File: config.mk
export PLATFORM = asap7
export DESIGN_NAME = regfile_dump_reader
export DESIGN_NICKNAME = d
export VERILOG_FILES = /design/src/rtl/regfile_dump_reader_pkg.sv /design/src/rtl/regfile_dump_reader_serializer.sv /design/src/rtl/regfile_dump_reader.sv
export SDC_FILE = /design/constraint.sdc
export NUM_CORES = 1
export LEC_CHECK = 0
export BUFFER_PORTS_ARGS = -buffer_cell BUFx2_ASAP7_75t_R
export CELL_PAD_IN_SITES_DETAIL_PLACEMENT = 1
export CELL_PAD_IN_SITES_GLOBAL_PLACEMENT = 2
export CORE_ASPECT_RATIO = 1.1
export CORE_MARGIN = 2
export CORE_UTILIZATION = 35
export CORNER = BC
export DETAILED_ROUTE_END_ITERATION = 8
export PLACE_DENSITY_LB_ADDON = 0.1
export SYNTH_ARGS = -nofsm -noshare
export SYNTH_HDL_FRONTEND = slang
export SYNTH_SLANG_ARGS = --single-unit
File: constraint.sdc
# times in ps, capacitances in fF
create_clock -name clk -period 200 [get_ports clk]
set_input_delay 30 -clock clk [delete_from_list [all_inputs] [get_ports clk]]
set_output_delay 30 -clock clk [all_outputs]
set_load 0.5 [all_outputs]
File: src/rtl/regfile_dump_reader_pkg.sv
// Shared definitions for the register-file debug dump path, also used by the
// register file and core.
package regfile_dump_reader_pkg;

  localparam int unsigned XLEN           = 32;
  localparam int unsigned REG_ADDR_W     = 5;
  localparam int unsigned BYTE_W         = 8;
  localparam int unsigned BYTES_PER_WORD = XLEN / BYTE_W;
  localparam int unsigned BYTE_CNT_W     = $clog2(BYTES_PER_WORD);

  localparam logic [BYTE_W-1:0] SYNC_BYTE_DEFAULT = 8'hA5;

  typedef enum logic [2:0] {
    ST_IDLE  = 3'd0,
    ST_SYNC  = 3'd1,
    ST_FETCH = 3'd2,
    ST_SEND  = 3'd3,
    ST_FIN   = 3'd4
  } dump_state_e;

endpackage

File: src/rtl/regfile_dump_reader_serializer.sv
// Word-to-byte serialiser: 32-bit shift register emitting the least significant
// byte first, with a byte counter flagging the last byte of the word.
module regfile_dump_reader_serializer
  import regfile_dump_reader_pkg::*;
(
  input  logic              clk,
  input  logic              reset,
  input  logic              i_load,
  input  logic [XLEN-1:0]   i_word,
  input  logic              i_shift,
  output logic [BYTE_W-1:0] o_byte,
  output logic              o_last_c
);

  logic [XLEN-1:0]       r_shift;
  logic [BYTE_CNT_W-1:0] r_byte_cnt;

  always_ff @(posedge clk) begin
    if (reset) begin
      r_shift    <= '0;
      r_byte_cnt <= '0;
    end else if (i_load) begin
      r_shift    <= i_word;
      r_byte_cnt <= '0;
    end else if (i_shift) begin
      r_shift    <= r_shift >> BYTE_W;
      r_byte_cnt <= r_byte_cnt + BYTE_CNT_W'(1);
    end
  end

  assign o_byte   = r_shift[BYTE_W-1:0];
  assign o_last_c = (r_byte_cnt == BYTE_CNT_W'(BYTES_PER_WORD - 1));

endmodule

File: src/rtl/regfile_dump_reader.sv
// Debug dump engine: freezes the core, walks the register file read port and
// streams a sync byte followed by every word, little-endian, over valid/ready.
module regfile_dump_reader
  import regfile_dump_reader_pkg::*;
#(
  parameter int unsigned       NUM_REGS  = 32,
  parameter int unsigned       FIRST_REG = 0,
  parameter logic [BYTE_W-1:0] SYNC_BYTE = SYNC_BYTE_DEFAULT
) (
  input  logic                  clk,
  input  logic                  reset,
  input  logic                  start,
  output logic [REG_ADDR_W-1:0] rf_addr,
  input  logic [XLEN-1:0]       rf_data,
  output logic                  hold_cpu,
  output logic [BYTE_W-1:0]     out_data,
  output logic                  out_valid,
  input  logic                  out_ready,
  output logic                  busy,
  output logic                  done
);

  localparam logic [REG_ADDR_W-1:0] FIRST_ADDR = REG_ADDR_W'(FIRST_REG);
  localparam logic [REG_ADDR_W-1:0] LAST_ADDR  = REG_ADDR_W'(NUM_REGS - 1);

  dump_state_e           r_state;
  dump_state_e           w_next_state;
  logic [REG_ADDR_W-1:0] r_rf_addr;
  logic                  r_out_valid;
  logic                  r_hold_cpu;
  logic                  r_busy;
  logic                  r_done;

  logic                  w_accept;
  logic                  w_load_sync;
  logic                  w_load_word;
  logic                  w_shift;
  logic                  w_addr_first;
  logic                  w_addr_inc;
  logic                  w_last_byte;
  logic [XLEN-1:0]       w_load_value;
  logic [BYTE_W-1:0]     w_ser_byte;

  assign w_accept = r_out_valid & out_ready;

  // State register
  always_ff @(posedge clk) begin
    if (reset) begin
      r_state <= ST_IDLE;
    end else begin
      r_state <= w_next_state;
    end
  end

  // Next-state and datapath control
  always_comb begin
    w_next_state = r_state;
    w_load_sync  = 1'b0;
    w_load_word  = 1'b0;
    w_shift      = 1'b0;
    w_addr_first = 1'b0;
    w_addr_inc   = 1'b0;
    unique case (r_state)
      ST_IDLE: begin
        if (start) begin
          w_next_state = ST_SYNC;
          w_load_sync  = 1'b1;
        end
      end
      ST_SYNC: begin
        if (w_accept) begin
          w_next_state = ST_FETCH;
          w_shift      = 1'b1;
          w_addr_first = 1'b1;
        end
      end
      // Extra cycle lets the frozen core's last writeback land before sampling.
      ST_FETCH: begin
        w_next_state = ST_SEND;
        w_load_word  = 1'b1;
      end
      ST_SEND: begin
        if (w_accept) begin
          w_shift = 1'b1;
          if (w_last_byte) begin
            if (r_rf_addr == LAST_ADDR) begin
              w_next_state = ST_FIN;
            end else begin
              w_next_state = ST_FETCH;
              w_addr_inc   = 1'b1;
            end
          end
        end
      end
      ST_FIN: begin
        w_next_state = ST_IDLE;
      end
      default: begin
        w_next_state = ST_IDLE;
      end
    endcase
  end

  // Registered outputs decoded from the upcoming state
  always_ff @(posedge clk) begin
    if (reset) begin
      r_rf_addr   <= FIRST_ADDR;
      r_out_valid <= 1'b0;
      r_hold_cpu  <= 1'b0;
      r_busy      <= 1'b0;
      r_done      <= 1'b0;
    end else begin
      if (w_addr_first) begin
        r_rf_addr <= FIRST_ADDR;
      end else if (w_addr_inc) begin
        r_rf_addr <= r_rf_addr + REG_ADDR_W'(1);
      end
      r_out_valid <= (w_next_state == ST_SYNC) || (w_next_state == ST_SEND);
      r_hold_cpu  <= (w_next_state == ST_SYNC) || (w_next_state == ST_FETCH) ||
                     (w_next_state == ST_SEND);
      r_busy      <= (w_next_state == ST_SYNC) || (w_next_state == ST_FETCH) ||
                     (w_next_state == ST_SEND);
      r_done      <= (w_next_state == ST_FIN);
    end
  end

  // Sync byte goes through the shift register so out_data is always a flop
  assign w_load_value = w_load_sync ? XLEN'(SYNC_BYTE) : rf_data;

  regfile_dump_reader_serializer u_serializer (
    .clk      (clk),
    .reset    (reset),
    .i_load   (w_load_sync | w_load_word),
    .i_word   (w_load_value),
    .i_shift  (w_shift),
    .o_byte   (w_ser_byte),
    .o_last_c (w_last_byte)
  );

  assign rf_addr   = r_rf_addr;
  assign out_data  = w_ser_byte;
  assign out_valid = r_out_valid;
  assign hold_cpu  = r_hold_cpu;
  assign busy      = r_busy;
  assign done      = r_done;

endmodule

== Word-level counts from Yosys, hierarchy flattened ==
Index checks and enable logic that the tools add are counted.
Storage, ports and cells
  register bits after elaboration: 45
  input bits: 36
  output and inout bits: 17
Cells by class
  add/sub/neg operators: 2
  eq/ne operators: 9
  mux-type cells: 19
  bitwise operators: 2
  reductions and logical operators: 8
Operators with widths (count)
  two-way mux 32 bit: 3
  two-way mux 3 bit: 5
  == test 3 x 2 -> 1 bit, second input constant: 4
  case mux 3 bit (4 select lines): 1
  two-way mux 1 bit: 10
  == test 3 x 1 -> 1 bit, second input constant: 2
  OR reduction 2 bit: 3
  adder 5 x 1 -> 5 bit, second input constant: 1
  == test 5 bit, second input constant: 1
  == test 3 bit, second input constant: 1
  zero test 3 bit: 1
  logical OR 1 bit: 3
  adder 2 x 1 -> 2 bit, second input constant: 1
  == test 2 bit, second input constant: 1
  nonzero test 2 bit: 1
  AND 1 bit: 1
  bitwise OR 1 bit: 1

== Longest topological paths before layout ==
Gate-level depths: netlist of run 1.
  depth after elaboration: 8
  depth in mapped cells: 7
  depth with buffers taken out: 4

== Cells and area by module ==
A second synthesis of run 1 with hierarchy kept.
Unflattened totals
  cells, all modules: 291
  area, all modules: 35.896 um^2
Modules (own cells, without submodules)
  regfile_dump_reader_serializer: times used 1, cells each 196, area each 25.573 um^2, seq. area each 9.914 um^2
  regfile_dump_reader: times used 1, cells each 95, area each 10.323 um^2, seq. area each 2.624 um^2

== Worst setup path before layout of run 1 ==
OpenSTA, ideal clock, no wires.
  path kind: register -> register
  start point: reg r_rf_addr[3], in the netlist rf_addr[3]
  end point: reg r_rf_addr[0], in the netlist rf_addr[0]
  library setup time: 15.0 ps
  arrival: 149.4 ps
  data required time: 185.0 ps
  path slack: 35.6 ps
  stages on the path, launching flop included: 5
  cells stage by stage: DFFHQNx1 -> OR5x1 -> AND5x1 -> XNOR2x2 -> AND2x2
Between the ends
  word-level cells in the longest chain between the ends: 5
RTL lines
  start, declared: line regfile_dump_reader.sv:28  | logic [REG_ADDR_W-1:0] r_rf_addr;
  start signal, assigned: line regfile_dump_reader.sv:116  | r_rf_addr <= r_rf_addr + REG_ADDR_W'(1);
  == test 5 bit: line regfile_dump_reader.sv:86  | if (r_rf_addr == LAST_ADDR) begin
  two-way mux 1 bit: line regfile_dump_reader.sv:86
  two-way mux 1 bit: line regfile_dump_reader.sv:85  | if (w_last_byte) begin
  two-way mux 1 bit: line regfile_dump_reader.sv:83  | if (w_accept) begin
  two-way mux 1 bit: line regfile_dump_reader.sv:63  | unique case (r_state)
No other way between the ends.
A chain may end at the register's enable or synchronous reset.

==> results_tabular.tex, run 1 <==
\begin{tabular}{lr}
\hline
Metric & Value \\
\hline
\multicolumn{2}{l}{\textbf{Global routing}} \\
Maximum number of pins on one net before global-route repair & 34 \\
First-pass GRT wire length & 1340 µm \\
Global-route usage over all layers & 5.19\% \\
Vias in the first global route & 2622 \\
Remaining global-route overflow & 0 \\
\multicolumn{2}{l}{\textbf{Clocking}} \\
Number of H-tree branching levels & 2 \\
Clock-pin slew on the worst setup and hold paths & 33 ps \\
Clock buffer count from CTS & 5 \\
TritonCTS clock tree & built \\
CTS root buffer & BUFx2\_ASAP7\_75t\_R \\
TritonCTS Sinks & 43 \\
Clock latency reported for the late side of the worst-skew pair & 42 ps \\
CTS Buffer Depth & 2 \\
\multicolumn{2}{l}{\textbf{Synth}} \\
Flip-flop and latch count after synthesis & 43 \\
Mapped cell area & 35.5 µm² \\
Leading cell types by total area after synthesis & DFFHQNx1\_ASAP7\_75t\_R (35\%), AO21x1\_ASAP7\_75t\_R (13\%), OR3x1\_ASAP7\_75t\_R (11\%) \\
Unique masters post-synth & 25 \\
Post-Synthesis Net Count & 339 \\
Average size of a mapped cell & 0.117 µm² \\
Cells after Synth & 303 \\
Library cell occupying the most area in the post-synthesis netlist & DFFHQNx1\_ASAP7\_75t\_R \\
Seq/Total Area, Yosys & 35.3\% \\
Warnings, synthesis & 1 \\
Share of the synthesized area in the top cell type & 35.3\% \\
\multicolumn{2}{l}{\textbf{STA}} \\
Total negative slack & 0 ps \\
Number of setup violations in the final report & 0 \\
Tcrit/Tclk final & 95.6\% \\
Transition time at the pin with the least slew margin & 69.1 ps \\
Headroom to the max-slew limit & 78.4\% \\
Setup repair after global routing missed its margin & false \\
Max Clk Rate & 5.23 GHz \\
Max-slew violation count & 0 \\
Final hold viol count & 0 \\
Clock period minus worst slack & 191 ps \\
Worst setup skew after layout & 4.84 ps \\
\multicolumn{2}{l}{\textbf{Placed design}} \\
Placer congestion estimate & 0.536 \\
HPWL after detailed placement & 603 µm \\
Number of input and output port buffers inserted & 52 \\
\multicolumn{2}{l}{\textbf{Floorplanning}} \\
Die Span Y & 14.6 µm \\
Die span in x & 13.6 µm \\
Top-level port count & 53 \\
Number of rows created at floorplan & 38 \\
Area of the core region & 97.5 µm² \\
Initial cell density of the core & 36.4\% \\
Full die area & 198 µm² \\
\multicolumn{2}{l}{\textbf{Critical path}} \\
Largest stage delay on the critical path & 51 ps \\
FF-to-FF Start & r\_state[1] \\
Top delay family on crit path & buffers and inverters \\
Worst setup startpoint & r\_state[2] \\
Cell type of the slowest stage on the worst timing path & DFFHQNx2\_ASAP7\_75t\_R \\
CP max FO & 21 \\
Total buffers and inverters traversed by the critical path & 3 \\
Signal arrival time at the worst endpoint & 161 ps \\
Element type at the critical path end & primary output \\
Data required time at the worst endpoint & 170 ps \\
Classification of the worst setup path & flop to primary output \\
Critical path cell sequence & INVx1, BUFx3, BUFx2 \\
Startpoint types & flop \\
\multicolumn{2}{l}{\textbf{Pwr}} \\
Peak VDD IR & 3.65 mV \\
Switching component of the power & 0.199 mW \\
Reported leakage power & 24.5 nW \\
Switching Fraction & 29.1\% \\
Int Pwr & 0.484 mW \\
Power share of the sequential group & 51.3\% \\
Power density of the placed cells & 16500 nW/µm² \\
Fraction of power consumed by the clock network & 29.1\% \\
Part of the power in combinational logic & 19.6\% \\
Total power & 0.684 mW \\
\multicolumn{2}{l}{\textbf{Hold path}} \\
Startpoint of the tightest hold check path & rf\_data[26] \\
Type of the tightest min-delay check & input port to flop \\
\multicolumn{2}{l}{\textbf{Layout}} \\
Total of fill cells in the finished design & 670 \\
Synthesis-to-finish area growth & 16.7\% \\
Commonest non-fill, non-tap cells in the layout & BUFx2\_ASAP7\_75t\_R (63), AO21x1\_ASAP7\_75t\_R (54), OR3x1\_ASAP7\_75t\_R (43) \\
Number of nets in the finished design & 387 \\
Most common cell after layout, fill and taps aside & BUFx2\_ASAP7\_75t\_R \\
Number of antenna repair diodes & 0 \\
Share of cells above drive strength 1 & 29.8\% \\
\multicolumn{2}{l}{\textbf{Route}} \\
First-pass iteration count of the detailed router & 2 \\
Count of antenna-violating nets left after detailed routing & 0 \\
Vias/cell & 6.26 \\
Average wire per cell in the routed design & 1.98 µm \\
Post-detailed-routing wire length & 847 µm \\
Number of vias in the routed layout & 2680 \\
Count of routing violations after the opening detailed-route iteration & 63 \\
DR DRC count & 0 \\
\multicolumn{2}{l}{\textbf{Flow run}} \\
\# Max-Cap Violations & 0 \\
\multicolumn{2}{l}{\textbf{Run status}} \\
Run status & completed \\
\hline
\end{tabular}
-- worst register-to-register path, stage delays in order, from the launching register on --
cell and delay, ps:
DFFHQNx1_ASAP7_75t_R 61, INVx1_ASAP7_75t_R 23, OA31x2_ASAP7_75t_R 26, BUFx3_ASAP7_75t_R 23, AO21x1_ASAP7_75t_R 22, AOI21x1_ASAP7_75t_R 9
-- registers in the layout, summed over array words and instances, names as in the netlist --
name / count
r_state: 2
out_valid: 1
rf_addr: 5
u_serializer.r_shift: 32
busy: 1
u_serializer.r_byte_cnt: 2
-- routing by layer --
| metal | wire [µm] | vias to the layer above | global-route usage, % |
|---|---|---|---|
| M1 | - | 1106 | - |
| M2 | 367 | 1446 | 12.0 |
| M3 | 378 | 95 | 9.30 |
| M4 | 64 | 33 | 2.48 |
| M5 | 37 | 0 | 1.74 |
| M6 | 0 | 0 | 0 |
| M7 | 0 | - | 0 |
-- kinds of logic (layout without fill, tap and decap cells) --
group	count (synthesis)	after routing	share of synthesized area, %
AOI/OAI and AO/OA	96	96	28.3
xor gates and xnor gates	3	3	1.36
buffers and inverters	75	124	13.1
DFF	43	43	35.3
and+or+nand+nor	86	86	21.9
-- area by class of cell --
type / instances / area [µm²] / share of cell area (%)
Timing Repair Buffer: 76 / 5.80 / 14.0
Sequential cell: 43 / 12.6 / 30.3
Clock inverter: 1 / 0.0729 / 0.176
Inverter: 40 / 1.75 / 4.22
Clock buffer: 7 / 0.714 / 1.72
Tap cell: 76 / 2.22 / 5.35
Multi-Input combinational cell: 185 / 18.3 / 44.2
-- Yosys cell counts --
cell type and n:
AND5x1_ASAP7_75t_R 1, BUFx2_ASAP7_75t_R 28, BUFx6f_ASAP7_75t_R 4, AO21x1_ASAP7_75t_R 54
AND3x2_ASAP7_75t_R 2, XOR2x2_ASAP7_75t_R 1, XNOR2x2_ASAP7_75t_R 2, AOI21x1_ASAP7_75t_R 30
OA31x2_ASAP7_75t_R 1, OR3x1_ASAP7_75t_R 43, INVx1_ASAP7_75t_R 40, NAND2x1_ASAP7_75t_R 12
DFFHQNx1_ASAP7_75t_R 43, AND2x2_ASAP7_75t_R 8, OR5x1_ASAP7_75t_R 4, NOR2x1_ASAP7_75t_R 7
AND3x1_ASAP7_75t_R 6, NOR3x1_ASAP7_75t_R 1, OA21x2_ASAP7_75t_R 4, AO33x2_ASAP7_75t_R 1
OR2x2_ASAP7_75t_R 1, BUFx3_ASAP7_75t_R 3, OR4x1_ASAP7_75t_R 1, OAI21x1_ASAP7_75t_R 2
AOI221x1_ASAP7_75t_R 4
-- path summary, 6_finish.rpt --
check                              to  slack, ps  cells past startpoint
max                              done          9                      3
min reg2reg   u_serializer.r_shift[2]         45                      1
max reg2reg   u_serializer.r_shift[8]         24                      5
min          u_serializer.r_shift[26]          2                      3
-- power by group through the flow --
stage               logic, mW  clock network [mW]  registers, mW
finish                  0.134               0.199          0.351
global route            0.142               0.211          0.352
CTS                     0.135               0.202          0.351
detailed placement      0.132                   0          0.363
global placement        0.132                   0          0.363
floorplan               0.108                   0          0.360
-- per-stage QoR --
stage	hold slack, ps	instance area, µm²	setup WS (ps)	utilization (%)	std cells
after floorplan	34.8	35.5	35.6	-	303
after CTS	0.332	41.0	0.837	42.1	423
after global routing	0.227	41.4	0.0749	42.5	428
after detailed placement	42.6	39.9	23.6	40.9	411
after global placement	42.9	39.9	26.6	40.9	411
final	1.56	41.4	8.71	42.5	428
-- timing repair --
item	4_1_cts	5_1_grt
cloned	0	0
endpoints found under the hold margin	4	2
hold buffers	4	2
setup buffers	0	3
endpoints found under the setup margin	1	1
pin swaps	0	0
gates resized for setup	1	0
(Power assumes the default switching activity.)
==> run 2: changes to the inputs <==
CORE_UTILIZATION = 32   (was 35)
SYNTH_HIERARCHICAL = 1   (was unset)
SYNTH_MINIMUM_KEEP_SIZE = 0   (was unset)
clock period = 170 ps   (was 200 ps; I/O delays follow)
==> results_tabular.tex, run 2 <==
\begin{tabular}{lr}
\hline
Metric & Value \\
\hline
\multicolumn{2}{l}{\textbf{Run status}} \\
Run status & completed \\
\multicolumn{2}{l}{\textbf{Synth}} \\
Share of the synthesized area in the top cell type & 34.9\% (-0.40 points) \\
Seq/Total Area, Yosys & 34.9\% (-0.40 points) \\
Average size of a mapped cell & 0.123 µm² (+5.3\%) \\
Warnings, synthesis & 33 (+32) \\
Post-Synthesis Net Count & 327 (-3.5\%) \\
Top-count cell post-synth & AND2x2\_ASAP7\_75t\_R \\
Leading cell types by total area after synthesis & DFFHQNx1\_ASAP7\_75t\_R (35\%), AND2x2\_ASAP7\_75t\_R (13\%), OAI22x1\_ASAP7\_75t\_R (9.7\%) \\
FFs w/ async S/R, synth & 0\% (unchanged) \\
Cell types with the highest counts after synthesis & AND2x2\_ASAP7\_75t\_R (54), DFFHQNx1\_ASAP7\_75t\_R (43), NAND2x1\_ASAP7\_75t\_R (32) \\
Mapped cell area & 35.9 µm² (+1.1\%) \\
Ys flop type & DFFHQNx1\_ASAP7\_75t\_R \\
Flip-flop and latch count after synthesis & 43 (unchanged) \\
Library cell occupying the most area in the post-synthesis netlist & DFFHQNx1\_ASAP7\_75t\_R \\
Cells after Synth & 291 (-4.0\%) \\
Unique masters post-synth & 27 (+8.0\%) \\
\multicolumn{2}{l}{\textbf{Layout}} \\
Number of antenna repair diodes & 0 (unchanged) \\
Share of cells above drive strength 1 & 44.8\% (+15 points) \\
Number of nets in the finished design & 380 (-1.8\%) \\
Post-route cell area & 42.6 µm² (+3.0\%) \\
Commonest non-fill, non-tap cells in the layout & AND2x2\_ASAP7\_75t\_R (54), BUFx2\_ASAP7\_75t\_R (52), DFFHQNx1\_ASAP7\_75t\_R (43) \\
Register bank with the most flops & u\_serializer/r\_shift \\
Synthesis-to-finish area growth & 18.8\% \\
Fin cells & 424 (-0.93\%) \\
Total of fill cells in the finished design & 713 (+6.4\%) \\
Max reg flops & 32 (unchanged) \\
Most common cell after layout, fill and taps aside & AND2x2\_ASAP7\_75t\_R \\
\multicolumn{2}{l}{\textbf{Critical path}} \\
FF-to-FF Start & r\_state[2] \\
CP max FO & 15 (-29\%) \\
Startpoint types & flop \\
Total buffers and inverters traversed by the critical path & 1 (-2) \\
Critical path cell sequence & AND2x2, OA21x2, OR2x2, BUFx6f, OAI22x1 \\
Worst setup startpoint & r\_state[2] \\
Endpoint of the lowest-slack register-to-register path & u\_serializer/r\_shift[14] \\
Data required time at the worst endpoint & 200 ps (+30 ps) \\
Element type at the critical path end & flop \\
Reg2reg setup slack & 9 ps (-15 ps) \\
R2R cell count & 5 (unchanged) \\
Signal arrival time at the worst endpoint & 191 ps (+30 ps) \\
CP Depth & 5 (+2) \\
Largest stage delay on the critical path & 47 ps (-4 ps) \\
Cell type of the slowest stage on the worst timing path & DFFHQNx1\_ASAP7\_75t\_R \\
Top delay family on crit path & flip-flops \\
Classification of the worst setup path & flop to flop \\
\multicolumn{2}{l}{\textbf{STA}} \\
Max-slew violation count & 0 (unchanged) \\
Clock period minus worst slack & 161 ps \\
Number of setup violations in the final report & 0 (unchanged) \\
Worst setup skew after layout & 2.33 ps (-2.51 ps) \\
Worst hold slack & 5.79 ps (+4.23 ps) \\
Transition time at the pin with the least slew margin & 54.8 ps (-14.3 ps) \\
Headroom to the max-slew limit & 82.9\% (+4.5 points) \\
Max Clk Rate & 6.21 GHz \\
Tcrit/Tclk final & 94.7\% \\
Setup repair after global routing missed its margin & false \\
Final hold viol count & 0 (unchanged) \\
\multicolumn{2}{l}{\textbf{Placed design}} \\
Number of instances in the placed design & 416 (+1.2\%) \\
DP Area & 41.7 µm² (+4.4\%) \\
Number of input and output port buffers inserted & 52 (unchanged) \\
Placer congestion estimate & 0.512 (-4.6\%) \\
HPWL after detailed placement & 593 µm (-1.6\%) \\
\multicolumn{2}{l}{\textbf{Global routing}} \\
Global-route usage over all layers & 4.45\% (-0.74 points) \\
M4 track utilization from global routing & 1.75\% (-0.72 points) \\
Maximum number of pins on one net before global-route repair & 21 (-38\%) \\
Most used routing layer & M2 \\
Vias in the first global route & 2482 (-5.3\%) \\
First-pass GRT wire length & 1240 µm (-7.3\%) \\
Remaining global-route overflow & 0 (unchanged) \\
Global-route M2 utilization & 10.3\% (-1.7 points) \\
Fraction of M3 tracks used by global routing & 8.18\% (-1.1 points) \\
\multicolumn{2}{l}{\textbf{Flow run}} \\
\# Max-Cap Violations & 0 (unchanged) \\
\multicolumn{2}{l}{\textbf{Clocking}} \\
CTS root buffer & BUFx4\_ASAP7\_75t\_R \\
TritonCTS clock tree & built \\
Clock buffer count from CTS & 5 (unchanged) \\
TritonCTS Sinks & 43 (unchanged) \\
Number of H-tree branching levels & 2 (unchanged) \\
CTS Buffer Depth & 2 (unchanged) \\
Clock-pin slew on the worst setup and hold paths & 20 ps (-13 ps) \\
Clock latency reported for the late side of the worst-skew pair & 43 ps (about the same) \\
\multicolumn{2}{l}{\textbf{Hold path}} \\
Type of the tightest min-delay check & input port to flop \\
WHS Path Cells & 4 (+1) \\
End point of the most critical hold path & u\_serializer/r\_shift[6] \\
Startpoint of the tightest hold check path & rf\_data[6] \\
\multicolumn{2}{l}{\textbf{Route}} \\
Wire length on M3 & 333 µm (-12\%) \\
First-pass iteration count of the detailed router & 3 (+1) \\
Average wire per cell in the routed design & 1.81 µm (-8.7\%) \\
M2 WL & 343 µm (-6.5\%) \\
Count of antenna-violating nets left after detailed routing & 0 (unchanged) \\
M4 layer wire length in the routed design & 56 µm (-13\%) \\
Count of routing violations after the opening detailed-route iteration & 39 (-38\%) \\
Post-detailed-routing wire length & 766 µm (-9.6\%) \\
Vias/cell & 5.81 (-7.2\%) \\
DR DRC count & 0 (unchanged) \\
Number of vias in the routed layout & 2463 (-8.1\%) \\
\multicolumn{2}{l}{\textbf{Floorplanning}} \\
Initial cell density of the core & 33.1\% (-3.3 points) \\
Area of the core region & 108 µm² (+11\%) \\
Full die area & 213 µm² (+7.6\%) \\
Die Span Y & 15.1 µm (+3.8\%) \\
Top-level port count & 53 (unchanged) \\
Die span in x & 14.1 µm (+3.7\%) \\
Number of rows created at floorplan & 40 (+5.3\%) \\
\multicolumn{2}{l}{\textbf{Pwr}} \\
Reported leakage power & 27.3 nW (+11\%) \\
Power density of the placed cells & 22500 nW/µm² (+36\%) \\
Peak VDD IR & 5.89 mV (+61\%) \\
\hline
\end{tabular}
==> run 2: routing by layer <==
layer	share of wire, %	vias up
M6	0	0
M1	-	1062
M5	4.3	0
M3	43	98
M2	45	1275
M7	0	-
M4	7.3	28
==> run 2: worst max path at each step <==
stage / end
after detailed placement: u_serializer/r_shift[12]
final: u_serializer/r_shift[14]
after global placement: r_state[1]
after floorplan: u_serializer/r_byte_cnt[1]
after CTS: u_serializer/r_shift[10]
after global routing: u_serializer/r_shift[23]
==> run 2: kinds of logic (layout without fill, tap and decap cells) <==
group | Yosys count | count (layout) | synth area share (%)
simple gates | 124 | 124 | 30.7
buf+inv | 55 | 108 | 11.2
flops | 43 | 43 | 34.9
xor+xnor | 1 | 1 | 0.447
compound gates | 68 | 68 | 22.8
==> run 2: power by group <==
group | leakage (nW) | switching (mW) | internal (mW)
Clock | 0.696 | 0.125 | 0.125
Sequential | 7.00 | 0.0172 | 0.425
Combinational | 19.6 | 0.129 | 0.138
Total | 27.3 | 0.271 | 0.687
==> run 2: final cells by class <==
| cell class | instances | area (µm²) | area share (%) |
|---|---|---|---|
| well taps | 80 | 2.33 | 5.47 |
| clock buffers | 7 | 0.860 | 2.02 |
| flip-flops and latches | 43 | 12.5 | 29.4 |
| repair buffers | 77 | 6.44 | 15.1 |
| inverters | 24 | 1.11 | 2.60 |
| multi-input cells | 193 | 19.4 | 45.4 |
==> run 2: metrics by stage <==
| stage | worst slack, ps | util (%) | TNS (ps) | total power, mW |
|---|---|---|---|---|
| global placement | 5.30 | 38.4 | 0 | 0.724 |
| detailed placement | 4.13 | 38.4 | 0 | 0.726 |
| global route | 2.18 | 39.3 | 0 | 0.992 |
| CTS | 2.01 | 39.2 | 0 | 0.967 |
| floorplan | -0.410 | - | -0.410 | 0.681 |
| finish | 9.09 | 39.3 | 0 | 0.958 |
==> run 2: timing repair <==
action	in CTS	in global routing
resized for setup	0	1
hold buffers	0	0
setup endpoints to repair	0	24
setup buffers	0	1
==> run 2: worst register-to-register path: cells and delay by family (launching register included) <==
kind / cells / stage delay (ps)
buffers and inverters: 1 / 21
flip-flops: 1 / 47
AO/OA/AOI/OAI: 2 / 38
AND/OR/NAND/NOR: 2 / 45
==> run 3: changes to the inputs <==
ABC_AREA = 1   (was unset)
==> results_tabular.tex, run 3 <==
\begin{tabular}{lr}
\hline
Metric & Value \\
\hline
\multicolumn{2}{l}{\textbf{STA}} \\
Max Clk Rate & 5.79 GHz (-6.8\%) \\
Transition time at the pin with the least slew margin & 61.5 ps (+6.68 ps) \\
Final hold viol count & 0 (unchanged) \\
Max-slew violation count & 0 (unchanged) \\
Final setup slack of the worst path & -2.57 ps (-11.7 ps) \\
Tcrit/Tclk final & 102\% (+6.9 points) \\
Worst setup skew after layout & 3.12 ps (+0.792 ps) \\
Headroom to the max-slew limit & 80.8\% (-2.1 points) \\
Clock period minus worst slack & 173 ps (+11.7 ps) \\
Setup repair after global routing missed its margin & true \\
Number of setup violations in the final report & 6 (+6) \\
\multicolumn{2}{l}{\textbf{Clocking}} \\
Number of buffers inserted for hold repair after clock tree synthesis & 0 (unchanged) \\
TritonCTS Sinks & 43 (unchanged) \\
CTS Buffer Depth & 2 (unchanged) \\
Clock latency reported for the late side of the worst-skew pair & 44 ps (about the same) \\
Clock buffer count from CTS & 5 (unchanged) \\
CTS root buffer & BUFx4\_ASAP7\_75t\_R \\
Number of H-tree branching levels & 2 (unchanged) \\
TritonCTS clock tree & built \\
Clock-pin slew on the worst setup and hold paths & 20 ps (about the same) \\
\multicolumn{2}{l}{\textbf{Critical path}} \\
Reg2reg setup slack & -3 ps (-12 ps) \\
Classification of the worst setup path & flop to flop \\
R2R cell count & 7 (+2) \\
Data required time at the worst endpoint & 201 ps (about the same) \\
CP max FO & 7 (-8) \\
Element type at the critical path end & flop \\
Endpoint of the lowest-slack register-to-register path & u\_serializer/r\_shift[7] \\
Setup crit end & u\_serializer/r\_shift[7] \\
Top delay family on crit path & flip-flops \\
Dominant cell type by count on the critical path & AOI21x1\_ASAP7\_75t\_R \\
Startpoint types & flop \\
CP Depth & 7 (+2) \\
Total buffers and inverters traversed by the critical path & 3 (+2) \\
Critical path cell sequence & BUFx3, AND3x4, INVx11, NOR2x2, BUFx6f, AOI21x1, AOI21x1 \\
Signal arrival time at the worst endpoint & 204 ps (+12 ps) \\
FF-to-FF Start & r\_state[2] \\
Cell type of the slowest stage on the worst timing path & DFFHQNx2\_ASAP7\_75t\_R \\
Worst setup startpoint & r\_state[2] \\
Largest stage delay on the critical path & 54 ps (+7 ps) \\
\multicolumn{2}{l}{\textbf{Layout}} \\
Total of fill cells in the finished design & 779 (+9.3\%) \\
Max reg flops & 32 (unchanged) \\
Register bank with the most flops & u\_serializer/r\_shift \\
Number of antenna repair diodes & 0 (unchanged) \\
Synthesis-to-finish area growth & 23.1\% \\
Area of combinational cells with multiple inputs & 21.4 µm² (+11\%) \\
Commonest non-fill, non-tap cells in the layout & AOI21x1\_ASAP7\_75t\_R (54), BUFx2\_ASAP7\_75t\_R (53), AND2x2\_ASAP7\_75t\_R (50) \\
Most common cell after layout, fill and taps aside & AOI21x1\_ASAP7\_75t\_R \\
Share of cells above drive strength 1 & 47.5\% (+2.8 points) \\
Post-route cell area & 47.7 µm² (+12\%) \\
Number of nets in the finished design & 420 (+11\%) \\
Sequential Area & 12.6 µm² (+0.23\%) \\
\multicolumn{2}{l}{\textbf{Placed design}} \\
HPWL after detailed placement & 625 µm (+5.4\%) \\
Placer congestion estimate & 0.507 (-0.90\%) \\
Setup slack after placement & -5.62 ps (-9.75 ps) \\
DP Area & 45.5 µm² (+9.2\%) \\
Number of input and output port buffers inserted & 52 (unchanged) \\
\multicolumn{2}{l}{\textbf{Synth}} \\
Library cell occupying the most area in the post-synthesis netlist & DFFHQNx1\_ASAP7\_75t\_R \\
Share of the synthesized area in the top cell type & 32.3\% (-2.6 points) \\
Dominant combinational cell family by area after synthesis & simple AND/OR/NAND/NOR gates \\
Area share of fa/ha/maj cells after synthesis & 0\% (unchanged) \\
Xor-xnor portion of the synthesized cell area & 1.24\% (+0.79 points) \\
Average size of a mapped cell & 0.122 µm² (-1.2\%) \\
Mapped cell area & 38.8 µm² (+8.0\%) \\
Cell types with the highest counts after synthesis & AOI21x1\_ASAP7\_75t\_R (54), AND2x2\_ASAP7\_75t\_R (52), DFFHQNx1\_ASAP7\_75t\_R (43) \\
Flip-flop and latch count after synthesis & 43 (unchanged) \\
Warnings, synthesis & 33 (unchanged) \\
Leading cell types by total area after synthesis & DFFHQNx1\_ASAP7\_75t\_R (32\%), AOI21x1\_ASAP7\_75t\_R (16\%), AND2x2\_ASAP7\_75t\_R (12\%) \\
Seq/Total Area, Yosys & 32.3\% (-2.6 points) \\
Unique masters post-synth & 28 (+3.7\%) \\
Top-count cell post-synth & AOI21x1\_ASAP7\_75t\_R \\
FFs w/ async S/R, synth & 0\% (unchanged) \\
Post-Synthesis Net Count & 354 (+8.3\%) \\
Area share of and/or/nand/nor cells after synthesis & 30.7\% (+0.060 points) \\
Compound-gate portion of the synthesized area & 22.2\% (-0.56 points) \\
Ys flop type & DFFHQNx1\_ASAP7\_75t\_R \\
Cells after Synth & 318 (+9.3\%) \\
\multicolumn{2}{l}{\textbf{Floorplanning}} \\
Area of the core region & 118 µm² (+9.0\%) \\
Initial cell density of the core & 32.8\% (-0.29 points) \\
Die Span Y & 15.5 µm (+2.9\%) \\
Die span in x & 14.5 µm (+2.8\%) \\
Full die area & 225 µm² (+5.8\%) \\
Top-level port count & 53 (unchanged) \\
Number of rows created at floorplan & 42 (+5.0\%) \\
\multicolumn{2}{l}{\textbf{Route}} \\
M2 WL & 349 µm (+1.7\%) \\
Count of antenna-violating nets left after detailed routing & 0 (unchanged) \\
M4 layer wire length in the routed design & 57 µm (+1.8\%) \\
Number of vias in the routed layout & 2564 (+4.1\%) \\
Average wire per cell in the routed design & 1.74 µm (-3.5\%) \\
DR DRC count & 0 (unchanged) \\
Count of routing violations after the opening detailed-route iteration & 36 (-7.7\%) \\
First-pass iteration count of the detailed router & 2 (-1) \\
Post-detailed-routing wire length & 818 µm (+6.8\%) \\
Wire length on M3 & 377 µm (+13\%) \\
Vias/cell & 5.47 (-5.9\%) \\
\multicolumn{2}{l}{\textbf{Global routing}} \\
Vias in the first global route & 2707 (+9.1\%) \\
Global-route usage over all layers & 4.58\% (+0.13 points) \\
Remaining global-route overflow & 0 (unchanged) \\
Maximum number of pins on one net before global-route repair & 21 (unchanged) \\
First-pass GRT wire length & 1340 µm (+8.1\%) \\
\multicolumn{2}{l}{\textbf{Run status}} \\
Violations in the final reports & negative setup slack \\
Run status & finished, violations left \\
\multicolumn{2}{l}{\textbf{Pwr}} \\
Power density of the placed cells & 21100 nW/µm² (-6.0\%) \\
Peak VDD IR & 5.39 mV (-8.4\%) \\
Reported leakage power & 31.9 nW (+17\%) \\
\multicolumn{2}{l}{\textbf{Flow run}} \\
\# Max-Cap Violations & 0 (unchanged) \\
\multicolumn{2}{l}{\textbf{Hold path}} \\
Type of the tightest min-delay check & input port to flop \\
\hline
\end{tabular}
## run 3: cell types whose count changed after synthesis, moves of 9 or more
cell / delta
AOI21x1_ASAP7_75t_R: +45
AO21x1_ASAP7_75t_R: -26
OAI22x1_ASAP7_75t_R: -24
NOR2x1_ASAP7_75t_R: +17
OR3x1_ASAP7_75t_R: -16
INVx1_ASAP7_75t_R: +10
INVx3_ASAP7_75t_R: +10
NAND2x1_ASAP7_75t_R: +9
## run 3: kinds of logic (layout without fill, tap and decap cells)
group | count (synthesis) | after routing
buf+inv | 73 | 140
xor+xnor | 3 | 3
compound gates | 72 | 72
flops | 43 | 43
simple gates | 127 | 127
## run 3: routing by layer
metal	share of wire, %	vias up	GRT usage [%]
M6	0	0	0
M5	4.2	0	1.50
M2	43	1344	9.97
M7	0	-	0
M1	-	1102	-
M4	7.0	36	2.14
M3	46	82	8.76
## run 3: metrics by stage
step	std cells	hold WS, ps	total power [mW]	setup TNS (ps)	utilization [%]
3_3_place_gp	456	45.3	0.740	-38.7	38.5
3_5_place_dp	456	45.8	0.740	-45.9	38.5
6_report	469	4.16	1.01	-7.36	40.4
5_1_grt	469	3.59	1.04	-161	40.4
2_1_floorplan	318	38.6	0.684	-56.2	-
4_1_cts	468	3.74	1.01	-0.458	40.0
## run 3: worst min-delay path, delay by kind of cell
family | cells | cell delay, ps
AOI/OAI and AO/OA | 2 | 11
buffers and inverters | 1 | 13
and+or+nand+nor | 1 | 10
## run 3: area by class of cell
| type | instances | area share, % |
|---|---|---|
| inverter | 47 | 5.59 |
| multi-input combinational | 202 | 44.9 |
| sequential | 43 | 26.3 |
| timing repair buffer | 85 | 16.1 |
| clock buffer | 8 | 1.96 |
| tap | 84 | 5.13 |
## run 3: where the power goes
| part | leakage (nW) | internal [mW] | total, mW | switching (mW) |
|---|---|---|---|---|
| registers | 7.11 | 0.418 | 0.431 | 0.0136 |
| clock network | 0.739 | 0.132 | 0.263 | 0.131 |
| logic | 24.1 | 0.150 | 0.314 | 0.164 |
| total | 31.9 | 0.700 | 1.01 | 0.308 |
## run 3: repair_timing
action                                  in CTS  in global routing
endpoints found under the hold margin        0                  0
setup buffers                                4                  0
cloned                                       1                  1
endpoints found under the setup margin      22                 29
pin swaps                                    4                  2
resized for setup                            8                 10
## run 3: worst min-delay path by stage
stage / end / cells after the start / from / slack [ps]
after floorplan: r_state[1] / 3 / reset / 39
after global placement: u_serializer/r_shift[25] / 3 / u_serializer/r_shift[25] / 45
after detailed placement: u_serializer/r_shift[25] / 3 / u_serializer/r_shift[25] / 46
after CTS: u_serializer/r_byte_cnt[1] / 4 / reset / 4
after global routing: u_serializer/r_byte_cnt[1] / 4 / reset / 4
final: u_serializer/r_byte_cnt[1] / 4 / reset / 4
